[src/rtl/reg_writeback_ctrl_if.sv]
// Retiring-instruction handshake between the MEM stage (master) and the
// write-back controller (slave).
interface reg_writeback_ctrl_if #(
    parameter int unsigned DATA_W = 32,
    parameter int unsigned ADDR_W = 5
);
    logic              in_valid;
    logic              in_ready;
    logic [ADDR_W-1:0] in_rd;
    logic              in_reg_write;
    logic              in_mem_to_reg;
    logic [DATA_W-1:0] in_alu_result;
    logic [1:0]        in_load_size;
    logic              in_load_unsigned;
    logic [1:0]        in_byte_off;

    modport master (
        output in_valid, in_rd, in_reg_write, in_mem_to_reg, in_alu_result,
               in_load_size, in_load_unsigned, in_byte_off,
        input  in_ready
    );

    modport slave (
        input  in_valid, in_rd, in_reg_write, in_mem_to_reg, in_alu_result,
               in_load_size, in_load_unsigned, in_byte_off,
        output in_ready
    );
endinterface

[src/rtl/reg_writeback_ctrl.sv]
// MIPS register-file write-back controller: one single-cycle write per retired
// instruction, with load extraction and load timeout. Optional bypass outputs via WB_FORWARD_EN.
module reg_writeback_ctrl #(
    parameter int unsigned DATA_W       = 32,
    parameter int unsigned ADDR_W       = 5,
    parameter int unsigned LOAD_TIMEOUT = 15
) (
    input  logic                 clk,
    input  logic                 rst,
    reg_writeback_ctrl_if.slave  up,
    input  logic                 mem_rdata_valid,
    input  logic [DATA_W-1:0]    mem_rdata,
    output logic [ADDR_W-1:0]    write,
    output logic [DATA_W-1:0]    write_data,
    output logic                 reg_write,
    output logic                 busy,
    output logic                 timeout_err
`ifdef WB_FORWARD_EN
    ,
    output logic                 fwd_valid,
    output logic [ADDR_W-1:0]    fwd_rd,
    output logic [DATA_W-1:0]    fwd_data
`endif
);
    localparam int unsigned CNT_W = (LOAD_TIMEOUT > 1) ? $clog2(LOAD_TIMEOUT) : 1;

    localparam logic [1:0] IDLE     = 2'd0;
    localparam logic [1:0] WAIT_MEM = 2'd1;
    localparam logic [1:0] COMMIT   = 2'd2;

    logic [1:0]        state_q, state_d;
    logic [CNT_W-1:0]  cnt_q, cnt_d;
    logic [ADDR_W-1:0] rd_q, rd_d;
    logic              rw_q, rw_d;
    logic [1:0]        size_q, size_d;
    logic              uns_q, uns_d;
    logic [1:0]        off_q, off_d;
    logic [ADDR_W-1:0] write_q, write_d;
    logic [DATA_W-1:0] write_data_q, write_data_d;
    logic              reg_write_q, reg_write_d;
    logic              busy_q, busy_d;
    logic              in_ready_q, in_ready_d;
    logic              timeout_err_q, timeout_err_d;

    logic [7:0]        byte_lane_c;
    logic [15:0]       half_lane_c;
    logic [DATA_W-1:0] load_val_c;

    // Lane select and extension of the returning memory word
    always_comb begin
        byte_lane_c = mem_rdata[{off_q, 3'b000} +: 8];
        half_lane_c = mem_rdata[{off_q[1], 4'b0000} +: 16];
        case (size_q)
            2'b01:   load_val_c = {{(DATA_W-16){~uns_q & half_lane_c[15]}}, half_lane_c};
            2'b10:   load_val_c = {{(DATA_W-8){~uns_q & byte_lane_c[7]}}, byte_lane_c};
            default: load_val_c = mem_rdata;
        endcase
    end

    always_comb begin
        state_d       = state_q;
        cnt_d         = cnt_q;
        rd_d          = rd_q;
        rw_d          = rw_q;
        size_d        = size_q;
        uns_d         = uns_q;
        off_d         = off_q;
        write_d       = write_q;
        write_data_d  = write_data_q;
        reg_write_d   = 1'b0;
        timeout_err_d = timeout_err_q;

        case (state_q)
            IDLE: begin
                if (up.in_valid) begin
                    rd_d   = up.in_rd;
                    rw_d   = up.in_reg_write;
                    size_d = up.in_load_size;
                    uns_d  = up.in_load_unsigned;
                    off_d  = up.in_byte_off;
                    if (up.in_mem_to_reg) begin
                        state_d = WAIT_MEM;
                        cnt_d   = '0;
                    end else begin
                        state_d = COMMIT;
                        // ALU result is final at accept, so the write is staged here
                        if (up.in_reg_write && (up.in_rd != '0)) begin
                            reg_write_d  = 1'b1;
                            write_d      = up.in_rd;
                            write_data_d = up.in_alu_result;
                        end
                    end
                end
            end
            WAIT_MEM: begin
                // Data arriving on the limit cycle takes priority over the abort
                if (mem_rdata_valid) begin
                    state_d = COMMIT;
                    if (rw_q && (rd_q != '0)) begin
                        reg_write_d  = 1'b1;
                        write_d      = rd_q;
                        write_data_d = load_val_c;
                    end
                end else if (cnt_q == CNT_W'(LOAD_TIMEOUT - 1)) begin
                    state_d       = IDLE;
                    timeout_err_d = 1'b1;
                end else begin
                    cnt_d = cnt_q + CNT_W'(1);
                end
            end
            COMMIT:  state_d = IDLE;
            default: state_d = IDLE;
        endcase

        in_ready_d = (state_d == IDLE);
        busy_d     = (state_d != IDLE);
    end

    always_ff @(posedge clk) begin
        if (rst) begin
            state_q       <= IDLE;
            cnt_q         <= '0;
            rd_q          <= '0;
            rw_q          <= 1'b0;
            size_q        <= 2'b00;
            uns_q         <= 1'b0;
            off_q         <= 2'b00;
            write_q       <= '0;
            write_data_q  <= '0;
            reg_write_q   <= 1'b0;
            busy_q        <= 1'b0;
            in_ready_q    <= 1'b1;
            timeout_err_q <= 1'b0;
        end else begin
            state_q       <= state_d;
            cnt_q         <= cnt_d;
            rd_q          <= rd_d;
            rw_q          <= rw_d;
            size_q        <= size_d;
            uns_q         <= uns_d;
            off_q         <= off_d;
            write_q       <= write_d;
            write_data_q  <= write_data_d;
            reg_write_q   <= reg_write_d;
            busy_q        <= busy_d;
            in_ready_q    <= in_ready_d;
            timeout_err_q <= timeout_err_d;
        end
    end

    assign up.in_ready   = in_ready_q;
    assign write         = write_q;
    assign write_data    = write_data_q;
    assign reg_write     = reg_write_q;
    assign busy          = busy_q;
    assign timeout_err   = timeout_err_q;

`ifdef WB_FORWARD_EN
    // Bypass copy of the write that is landing this cycle
    assign fwd_valid = reg_write_q;
    assign fwd_rd    = write_q;
    assign fwd_data  = write_data_q;
`endif
endmodule

[src/flat_wrapper.sv]
// flat-port wrapper written by rule: the top's interface ports become plain ports
module reg_writeback_ctrl_flat 
#(
    parameter int unsigned DATA_W       = 32,
    parameter int unsigned ADDR_W       = 5,
    parameter int unsigned LOAD_TIMEOUT = 15
)
  (clk, rst, mem_rdata_valid, mem_rdata, write, write_data, reg_write, busy, timeout_err, up_in_valid, up_in_rd, up_in_reg_write, up_in_mem_to_reg, up_in_alu_result, up_in_load_size, up_in_load_unsigned, up_in_byte_off, up_in_ready);
  reg_writeback_ctrl_if #(.DATA_W(DATA_W), .ADDR_W(ADDR_W)) up_i ();
  input  logic clk;
  input  logic rst;
  input  logic mem_rdata_valid;
  input  logic [DATA_W-1:0] mem_rdata;
  output logic [ADDR_W-1:0] write;
  output logic [DATA_W-1:0] write_data;
  output logic reg_write;
  output logic busy;
  output logic timeout_err;
  input wire logic [$bits(up_i.in_valid)-1:0] up_in_valid;
  input wire logic [$bits(up_i.in_rd)-1:0] up_in_rd;
  input wire logic [$bits(up_i.in_reg_write)-1:0] up_in_reg_write;
  input wire logic [$bits(up_i.in_mem_to_reg)-1:0] up_in_mem_to_reg;
  input wire logic [$bits(up_i.in_alu_result)-1:0] up_in_alu_result;
  input wire logic [$bits(up_i.in_load_size)-1:0] up_in_load_size;
  input wire logic [$bits(up_i.in_load_unsigned)-1:0] up_in_load_unsigned;
  input wire logic [$bits(up_i.in_byte_off)-1:0] up_in_byte_off;
  output wire logic [$bits(up_i.in_ready)-1:0] up_in_ready;
  assign up_i.in_valid = up_in_valid;
  assign up_i.in_rd = up_in_rd;
  assign up_i.in_reg_write = up_in_reg_write;
  assign up_i.in_mem_to_reg = up_in_mem_to_reg;
  assign up_i.in_alu_result = up_in_alu_result;
  assign up_i.in_load_size = up_in_load_size;
  assign up_i.in_load_unsigned = up_in_load_unsigned;
  assign up_i.in_byte_off = up_in_byte_off;
  assign up_in_ready = up_i.in_ready;
  reg_writeback_ctrl #(.DATA_W(DATA_W), .ADDR_W(ADDR_W), .LOAD_TIMEOUT(LOAD_TIMEOUT)) u_core (.clk(clk), .rst(rst), .up(up_i), .mem_rdata_valid(mem_rdata_valid), .mem_rdata(mem_rdata), .write(write), .write_data(write_data), .reg_write(reg_write), .busy(busy), .timeout_err(timeout_err));
endmodule
[config.mk]
export PLATFORM = asap7
export DESIGN_NAME = reg_writeback_ctrl_flat
export DESIGN_NICKNAME = d
export VERILOG_FILES = /design/src/rtl/reg_writeback_ctrl_if.sv /design/src/rtl/reg_writeback_ctrl.sv /design/src/flat_wrapper.sv
export SDC_FILE = /design/constraint.sdc
export NUM_CORES = 1
export LEC_CHECK = 0
export ABC_AREA = 1
export BUFFER_PORTS_ARGS = -buffer_cell BUFx2_ASAP7_75t_R
export CAP_MARGIN = 5
export CORE_MARGIN = 1.2
export CORE_UTILIZATION = 53
export CORNER = BC
export DETAILED_ROUTE_END_ITERATION = 6
export PLACE_DENSITY_LB_ADDON = 0.2
export SLEW_MARGIN = 20
export SYNTH_ARGS = -nofsm -noshare
export SYNTH_HDL_FRONTEND = slang
export SYNTH_SLANG_ARGS = --single-unit
export TNS_END_PERCENT = 20
[constraint.sdc]
# times in ps, capacitances in fF
create_clock -name clk -period 210 [get_ports clk]
set_input_delay 42 -clock clk [delete_from_list [all_inputs] [get_ports clk]]
set_output_delay 42 -clock clk [all_outputs]
set_load 0.5 [all_outputs]
== After elaboration in Yosys (flattened, before gate mapping) ==
Cells that the tools add are included.
Word-level totals
  bits in registers: 58
Cells by class
  bitwise logic cells: 4
  reduce and logical (&&, ||, !) cells: 12
  add/sub/neg operators: 1
  eq/ne operators: 12
  shifts and indexed selects: 2
  muxes and demuxes: 29
Operators with widths (number)
  $mux W32: 5
  $pmux W32 S2: 2
  $shiftx A32 B6 Y16: 1
  $shiftx A32 B6 Y8: 1
  $mux W5: 5
  $mux W4: 4
  $ne A2 B2 Y1 const B: 6
  $pmux W5 S2: 1
  $reduce_bool A5 Y1: 2
  $mux W2: 4
  $pmux W4 S2: 1
  $reduce_and A6 Y1: 1
  $mux W1: 5
  $reduce_and A5 Y1: 1
  $add A4 B1 Y4 const B: 1
  $eq A2 B1 Y1 const B: 2
  $eq A4 B4 Y1 const B: 1
  $logic_not A2 Y1: 2
  $ne A2 B1 Y1 const B: 2
  $pmux W2 S2: 1
  $reduce_bool A2 Y1: 2
  $reduce_and A3 Y1: 1
  $and A1 B1 Y1: 2
  $eq A2 B2 Y1 const B: 1
  4 further kinds: 6

== Logic depth before layout (Yosys ltp) ==
Gate-level depths: netlist (run 1).
  word-level depth: 6
  depth in mapped cells: 9
  depth with buffers taken out: 9

== Least setup slack after synthesis (run 1) ==
Ideal clock, no wire load.
  path kind: reg-to-reg
  start point: register u_core.size_q[0]
  end point: register u_core.write_data_q[26] (netlist: u_core.write_data[26])
  cell stages (with the launch flop): 8
  path buffers: 1
  period minus slack after synthesis: 193.1 ps
  data arrival time: 178.4 ps
  slack: 16.9 ps
  path through: DFFHQNx1 INVx2 NAND2x1 AO21x1 AOI21x1 BUFx3 OAI21x1 AOI21x1
On the way
  cells in the longest elaborated chain, start to end: 5
Ends and longest elaborated chain
  from (decl): RTL line reg_writeback_ctrl.sv:35  | logic [1:0] size_q, size_d;
  from (signal assigned): RTL line reg_writeback_ctrl.sv:139  | size_q <= size_d;
  $eq A2 B2 Y1 or $eq A2 B1 Y1 (tied branches): RTL line reg_writeback_ctrl.sv:53  | case (size_q)
  $pmux W32 S2 *: RTL line reg_writeback_ctrl.sv:53
  $mux W32 *: RTL line reg_writeback_ctrl.sv:99  | if (rw_q && (rd_q != '0)) begin
  $mux W32 *: RTL line reg_writeback_ctrl.sv:97  | if (mem_rdata_valid) begin
  $pmux W32 S2 *: RTL line reg_writeback_ctrl.sv:73  | case (state_q)
  to (signal assigned): RTL line reg_writeback_ctrl.sv:143  | write_data_q <= write_data_d;
  to (decl): RTL line reg_writeback_ctrl.sv:39  | logic [DATA_W-1:0] write_data_q, write_data_d;
Mark *: on every way between the ends. The rest lies on a longest branch, timed or not. The select of a mux whose other input is x is not followed.
A chain may end at the register's enable or synchronous reset.

== Final worst setup path (run 1) ==
  start point: register u_core.state_q[1]
  end point: register u_core.write_data_q[27] (netlist: u_core.write_data[27])
On the way
  cells in the longest elaborated chain, start to end: 3
Ends and longest elaborated chain
  from (decl): RTL line reg_writeback_ctrl.sv:31  | logic [1:0] state_q, state_d;
  from (signal assigned): RTL line reg_writeback_ctrl.sv:135  | state_q <= state_d;
  $eq A2 B1 Y1 or $logic_not A2 Y1 (tied branches): RTL line reg_writeback_ctrl.sv:73
  $ne A2 B1 Y1 (no source line), or another cell as far along
  $reduce_and A6 Y1 (no source line)
Several ways; a longest one is shown, not always the timed one.

==> flow_summary_export.csv, run 1 <==
group,metric,value,unit
outcome,outcome,"complete, no violations",
routing,drc,0,
routing,drt_iter0_markers,55,
timing,tightest_slew,72.1,ps
critical_path,crit_slowest_cell,"DFFHQNx1",
cts,clk_latency,47,ps
global_route,grt_pass1_wl,2.15,mm
timing,hold_viol_final,0,
placement,place_area,70.0,um^2
finish,final_cells,720,
global_route,grt_overflow,0,
critical_path,endpoint_kind,"register",
critical_path,cp_max_fo,14,
critical_path,crit_top_cell,"NAND2x2",
finish,antenna_cells,0,
timing,skew,3.99,ps
yosys,synth.top_cells.by_area,"DFFHQNx1 29%, OAI21x1 13%, AO21x1 10%, AOI21x1 10%, NAND2x1 8.9%",
power_and_ir_drop,pwr-share-clk,36.8,%
power_and_ir_drop,pwr-share-comb,27.5,%
die,die_x,13.0,um
timing,slew_violations,0,
cts,cts_buffers,9,
die,chipHeight,13.0,um
die,initial_core_util,55.0,%
yosys,yosysTopAreaCell,"DFFHQNx1",
placement,post-place-cells,704,
yosys,yosys_warnings,1,
placement,port_buffers,120,
hold_path,hp-class,"in -> reg",
critical_path,cp.depth,7,
finish,nets,719,
power_and_ir_drop,switching_share,30.7,%
power_and_ir_drop,ir_worst_vdd,0.00722,V
timing,slew_headroom,77.5,%
cts,cts_tree,"done",
power_and_ir_drop,fin_total_pwr,1280,uW
placement,hpwl,1.10,mm
cts,cts-root-to-sink-buffers,2,
yosys,synth_top_area_share,28.6,%
timing,finalCritPeriodShare,94.1,%
critical_path,critical_path.top_delay_family,"simple AND/OR/NAND/NOR gates",
finish,fillCellCount,621,
routing,wl,1.37,mm
die,pin_count,121,
yosys,synth-seq-cells,58,
yosys,yosysUniqueCellTypes,25,
critical_path,critPathLaunchType,"register",
routing,antenna_left,0,
cts,cts_setup_buffers,0,
cts,htreeDepth,3,
routing,wl_per_cell,1.90,um
hold_path,min_path_cells,4,
cts,hold_buffers,0,
critical_path,critPathKind,"reg -> reg",
global_route,grt_pass1_vias,4591,
yosys,synth_area,59.1,um^2
finish,drive_gt1_share,33.2,%
routing,via_count,4933,
yosys,avgSynthCellArea,0.115,um^2
timing,finalWorstSetupSlack,12.3,ps
finish,synthToLayoutAreaGrowth,22.8,%
routing,first_pass_iters,3,
power_and_ir_drop,leakage,0.0449,uW
yosys,syn_inst,514,
cts,cts-resized-gates,0,
critical_path,cpPeakStageDelay,57,ps
finish,mostFrequentLayoutCells,"129 x BUFx2, 69 x AO21x1, 66 x OAI21x1",
yosys,ys_seq_area_share,28.6,%
die,core,107,um^2
finish,final_common_cell,"BUFx2",
cts,clock-sinks,58,
die,rows,38,
finish,final_area,72.5,um^2
timing,layout_min_cycle_time,198,ps
global_route,grt_max_degree,26,
power_and_ir_drop,power_density,17700,mW/mm^2
timing,max_freq,5.06,GHz
timing,rsz0062_at_grt,"no",
critical_path,critPathBufInv,1,
cts,clk_pin_slew,27,ps
power_and_ir_drop,p_seq_share,35.7,%
timing,finalSetupTns,0,ps
placement,place_congestion,0.613,
critical_path,required,247,ps
cts,cts_root_buf,"BUFx2",
critical_path,path_cells,"NAND2x2 -> NOR3x1 -> NAND2x2 -> NAND2x2 -> BUFx3 -> OAI21x1 -> AOI21x1",
power_and_ir_drop,p_sw,395,uW
global_route,grt_use_total,9.95,%
timing,report.final.setup_viol,0,
critical_path,worstPathArrival,234,ps
power_and_ir_drop,p_int,889,uW
job,cap_viol_max_count,0,
placement,dp_slack,13.7,ps
routing,viasPerCell,6.85,
yosys,synth_nets,594,
die,die_area,168,um^2
critical_path,reg2reg_depth,7,
## worst min-delay path, cell delays in order
cell and delay [ps]:
BUFx2 11, AO21x1 13, OAI21x1 6, AOI21x1 6
## cell usage after synthesis
library cell  number
OA21x2             4
INVx1             64
OA211x2            6
XOR2x2             1
BUFx6f             1
DFFHQNx1          58
BUFx2             23
AND2x2            26
NOR2x2             4
NAND3x2            1
INVx2              3
AND2x4             1
NAND2x1           60
AND3x1             6
AOI211x1           1
AOI21x1           51
NOR3x1             2
AOI22x1            2
NAND3x1            9
INVx3              2
BUFx3              8
OAI21x1           66
AO21x1            69
NAND2x2            4
NOR2x1            42
## state kept, by name (all words and copies together), names as in the netlist
register and flops:
u_core.rd_q 5, u_core.write 5, u_core.size_q 2, u_core.cnt_q 4, u_core.write_data 32, u_core.off_q 2, u_core.reg_write 1, u_core.busy 1
u_core.timeout_err 1, u_core.uns_q 1, u_core.up.in_ready 1, u_core.rw_q 1, u_core.state_q 2
## power by group through the flow
stage / combinational [uW] / sequential [uW] / clock (uW)
3_5_place_dp: 352 / 475 / 0
4_1_cts: 353 / 459 / 474
3_3_place_gp: 349 / 475 / 0
6_report: 353 / 459 / 473
2_1_floorplan: 264 / 474 / 0
5_1_grt: 368 / 460 / 488
## path summary, 6_finish.rpt
check | slack, ps | from | end
hold reg to reg | 47 | u_core.write_data[17] | u_core.write_data[17]
setup reg to reg | 12 | u_core.state_q[1] | u_core.write_data[27]
setup / recovery | 12 | u_core.state_q[1] | u_core.write_data[27]
hold / removal | 16 | up_in_alu_result[25] | u_core.write_data[25]
## area by class of cell
cell class                      count  area [um^2]  area share (%)
Clock buffer                       14         2.32            3.20
Sequential cell                    58         16.9            23.3
Timing Repair Buffer              146         11.3            15.5
Inverter                           69         3.12            4.30
Tap cell                           76         2.22            3.06
Multi-Input combinational cell    355         36.5            50.4
Clock inverter                      2        0.175           0.241
## routing by layer
metal / vias up / routed length, um / GRT usage [%]
M1: 1919 / - / -
M2: 2558 / 529 / 23.8
M3: 367 / 605 / 18.3
M4: 89 / 158 / 3.41
M5: 0 / 73 / 3.19
M6: 0 / 0 / 0
M7: - / 0 / 0
## stage by stage
stage / util [%] / hold WS [ps]
floorplan: - / 44.9
global placement: 65.1 / 46.0
detailed placement: 65.1 / 46.4
CTS: 67.5 / 16.2
global route: 67.5 / 13.7
finish: 67.5 / 15.7
## logic make-up after synthesis
logic type / count (synthesis) / synth area share [%]
AOI/OAI and AO/OA: 199 / 36.0
xor gates and xnor gates: 1 / 0.272
buffers and inverters: 101 / 9.55
DFF: 58 / 28.6
and+or+nand+nor: 155 / 25.5
Power figures use the tool's default switching activity.
==> inputs of run 2 (changes only) <==
--- a/config.mk
+++ b/config.mk
@@ -5,7 +5,6 @@
 export SDC_FILE = /design/constraint.sdc
 export NUM_CORES = 1
 export LEC_CHECK = 0
-export ABC_AREA = 1
 export BUFFER_PORTS_ARGS = -buffer_cell BUFx2_ASAP7_75t_R
 export CAP_MARGIN = 5
 export CORE_MARGIN = 1.2
==> run 2 against run 1 <==
Net effect: worst setup slack improved by 2.6 ps; highest routed layer unchanged; die area fell by 12%; hold slack got worse by 9.2 ps; critical path type unchanged; sequential power rose by 2%; routed wire length fell by 12%; critical endpoint is now u_core.write_data[29].
==> flow_summary_export.csv, run 2 <==
group,metric,value,unit
die,die_area,148,um^2
yosys,avgSynthCellArea,0.119,um^2
hold_path,hp-class,"in -> reg",
cts,hold_buffers,0,
placement,place_area,59.4,um^2
timing,max_freq,5.13,GHz
timing,rsz0062_at_grt,"no",
routing,wl,1.21,mm
cts,clock-sinks,58,
finish,largest_reg_flops,32,
timing,slew_violations,0,
placement,post-place-cells,595,
critical_path,cp_max_fo,24,
cts,cts_root_buf,"BUFx2",
placement,dp_slack,7.77,ps
critical_path,reg2reg_depth,5,
die,die_x,12.2,um
yosys,postSynth.asyncResetShare,0,%
finish,final_common_cell,"BUFx2",
routing,first_pass_iters,4,
routing,highest_layer,"M5",
global_route,grt_pass1_wl,1.90,mm
yosys,synth.top_cells.by_count,"65 x AO21x1, 58 x DFFHQNx1, 52 x INVx1",
timing,skew,3.80,ps
yosys,synth.top_cells.by_area,"DFFHQNx1 33%, AO21x1 11%, OR3x1 6.1%, AND2x2 5.5%, OA211x2 5.5%",
die,pin_count,121,
hold_path,hold_start,"rst",
yosys,syn_inst,424,
outcome,outcome,"complete, no violations",
cts,cts-resized-gates,0,
die,initial_core_util,55.3,%
finish,drive_gt1_share,48.8,%
timing,tightest_slew,98.7,ps
global_route,grt_use_total,9.68,%
cts,cts-root-to-sink-buffers,2,
yosys,ys_seq_area_share,33.5,%
critical_path,worstPathArrival,240,ps
finish,fin_util,68.0,%
global_route,grt_pass1_vias,4106,
die,rows,35,
cts,htreeDepth,3,
power_and_ir_drop,p_int,955,uW
yosys,yosysMostFrequentCell,"AO21x1",
yosys,synth_top_area_share,33.5,%
global_route,grt_overflow,0,
power_and_ir_drop,pwr-share-clk,39.6,%
finish,mostFrequentLayoutCells,"129 x BUFx2, 65 x AO21x1, 58 x DFFHQNx1",
critical_path,required,255,ps
power_and_ir_drop,leakage,0.0411,uW
power_and_ir_drop,ir_worst_vdd,0.00823,V
finish,antenna_cells,0,
die,chipHeight,12.2,um
finish,fillCellCount,541,
yosys,yosysTopAreaCell,"DFFHQNx1",
timing,layout_min_cycle_time,195,ps
finish,multiInputGateArea,28.2,um^2
routing,wl_m2,454,um
timing,hold_viol_final,0,
placement,hpwl,935,um
yosys,synth-seq-cells,58,
finish,nets,616,
timing,report.final.setup_viol,0,
finish,synthToLayoutAreaGrowth,23.1,%
yosys,synthFlopType,"DFFHQNx1",
power_and_ir_drop,switching_share,26.4,%
timing,finalSetupTns,0,ps
die,core,91.3,um^2
timing,finalWorstSetupSlack,14.9,ps
finish,seq_area,16.9,um^2
routing,m4WireLength,130,um
critical_path,critPathKind,"reg -> reg",
cts,cts_setup_buffers,0,
placement,place_congestion,0.593,
yosys,synth_nets,504,
routing,viasPerCell,7.19,
yosys,synth_area,50.5,um^2
finish,final_cells,611,
yosys,yosysUniqueCellTypes,35,
critical_path,endpoint_kind,"register",
routing,antenna_left,0,
timing,finalCritPeriodShare,92.9,%
routing,via_count,4391,
routing,drc,0,
hold_path,whs_endpoint,"u_core.timeout_err",
power_and_ir_drop,p_sw,343,uW
power_and_ir_drop,power_density,20900,mW/mm^2
timing,slew_headroom,69.2,%
routing,wl_per_cell,1.98,um
critical_path,reg2reg_slack,15,ps
critical_path,critPathLaunchType,"register",
yosys,yosys_warnings,1,
cts,clk_latency,46,ps
finish,final_area,62.2,um^2
placement,port_buffers,120,
critical_path,r2r-end,"u_core.write_data[29]",
routing,drt_iter0_markers,123,
critical_path,reg2reg_from,"u_core.off_q[1]",
cts,cts_buffers,9,
hold_path,min_path_cells,2,
job,cap_viol_max_count,0,
power_and_ir_drop,p_seq_share,35.9,%
global_route,grt_max_degree,33,
power_and_ir_drop,pwr-share-comb,24.5,%
cts,cts_tree,"done",
cts,clk_pin_slew,26,ps
routing,dr_wl_m3,545,um
[run 2: changes by cell type after synthesis, sizes merged, moves of 16 or more]
cell   change
OAI21     -65
AOI21     -49
NAND2     -47
NOR2      -44
OR3       +35
AO32      +33
OA21      +20
OA211     +18
INV       -16
[run 2: logic make-up (layout without fill, tap and decap cells)]
family	after synthesis	after routing	share of synthesized area, %
AOI/OAI and AO/OA	162	162	33.9
xor gates and xnor gates	2	2	0.635
buffers and inverters	86	203	10.7
DFF	58	58	33.5
and+or+nand+nor	116	116	21.3
[run 2: worst max path at each step]
stage / from / to
after global placement: up_in_valid / u_core.write_data[26]
final: u_core.off_q[1] / u_core.write_data[29]
after global routing: u_core.off_q[1] / u_core.write_data[14]
after floorplan: u_core.size_q[0] / u_core.write_data[20]
after detailed placement: up_in_rd[4] / u_core.write_data[27]
after CTS: u_core.state_q[1] / u_core.write_data[14]
[run 2: cell type report]
class | count | area share (%)
multi-input combinational | 280 | 45.3
sequential | 58 | 27.2
timing repair buffer | 134 | 16.0
clock buffer | 15 | 4.25
inverter | 53 | 3.75
tap | 70 | 3.28
clock inverter | 1 | 0.164
[run 2: stage by stage]
step	power (uW)	hold WS [ps]
final	1300	6.52
after global routing	1330	5.63
after CTS	1300	6.51
after detailed placement	800	37.6
after global placement	797	36.4
after floorplan	731	35.3
[run 2: power groups by stage]
stage / registers (uW) / logic [uW] / clock network, uW
6_report: 466 / 318 / 514
5_1_grt: 468 / 332 / 528
4_1_cts: 466 / 318 / 514
3_5_place_dp: 483 / 317 / 0
3_3_place_gp: 483 / 314 / 0
2_1_floorplan: 480 / 251 / 0
[run 2: critical path: stages, from the launching register on]
cell      delay (ps)
DFFHQNx1          52
INVx1             18
AO21x1            24
AO22x2            41
OR3x1             29
AO32x2            25
[run 2: per-layer routing]
layer	vias up	track usage, %
M1	1747	-
M2	2241	22.3
M3	324	18.0
M4	79	2.92
M5	0	4.36
M6	0	0
M7	-	0
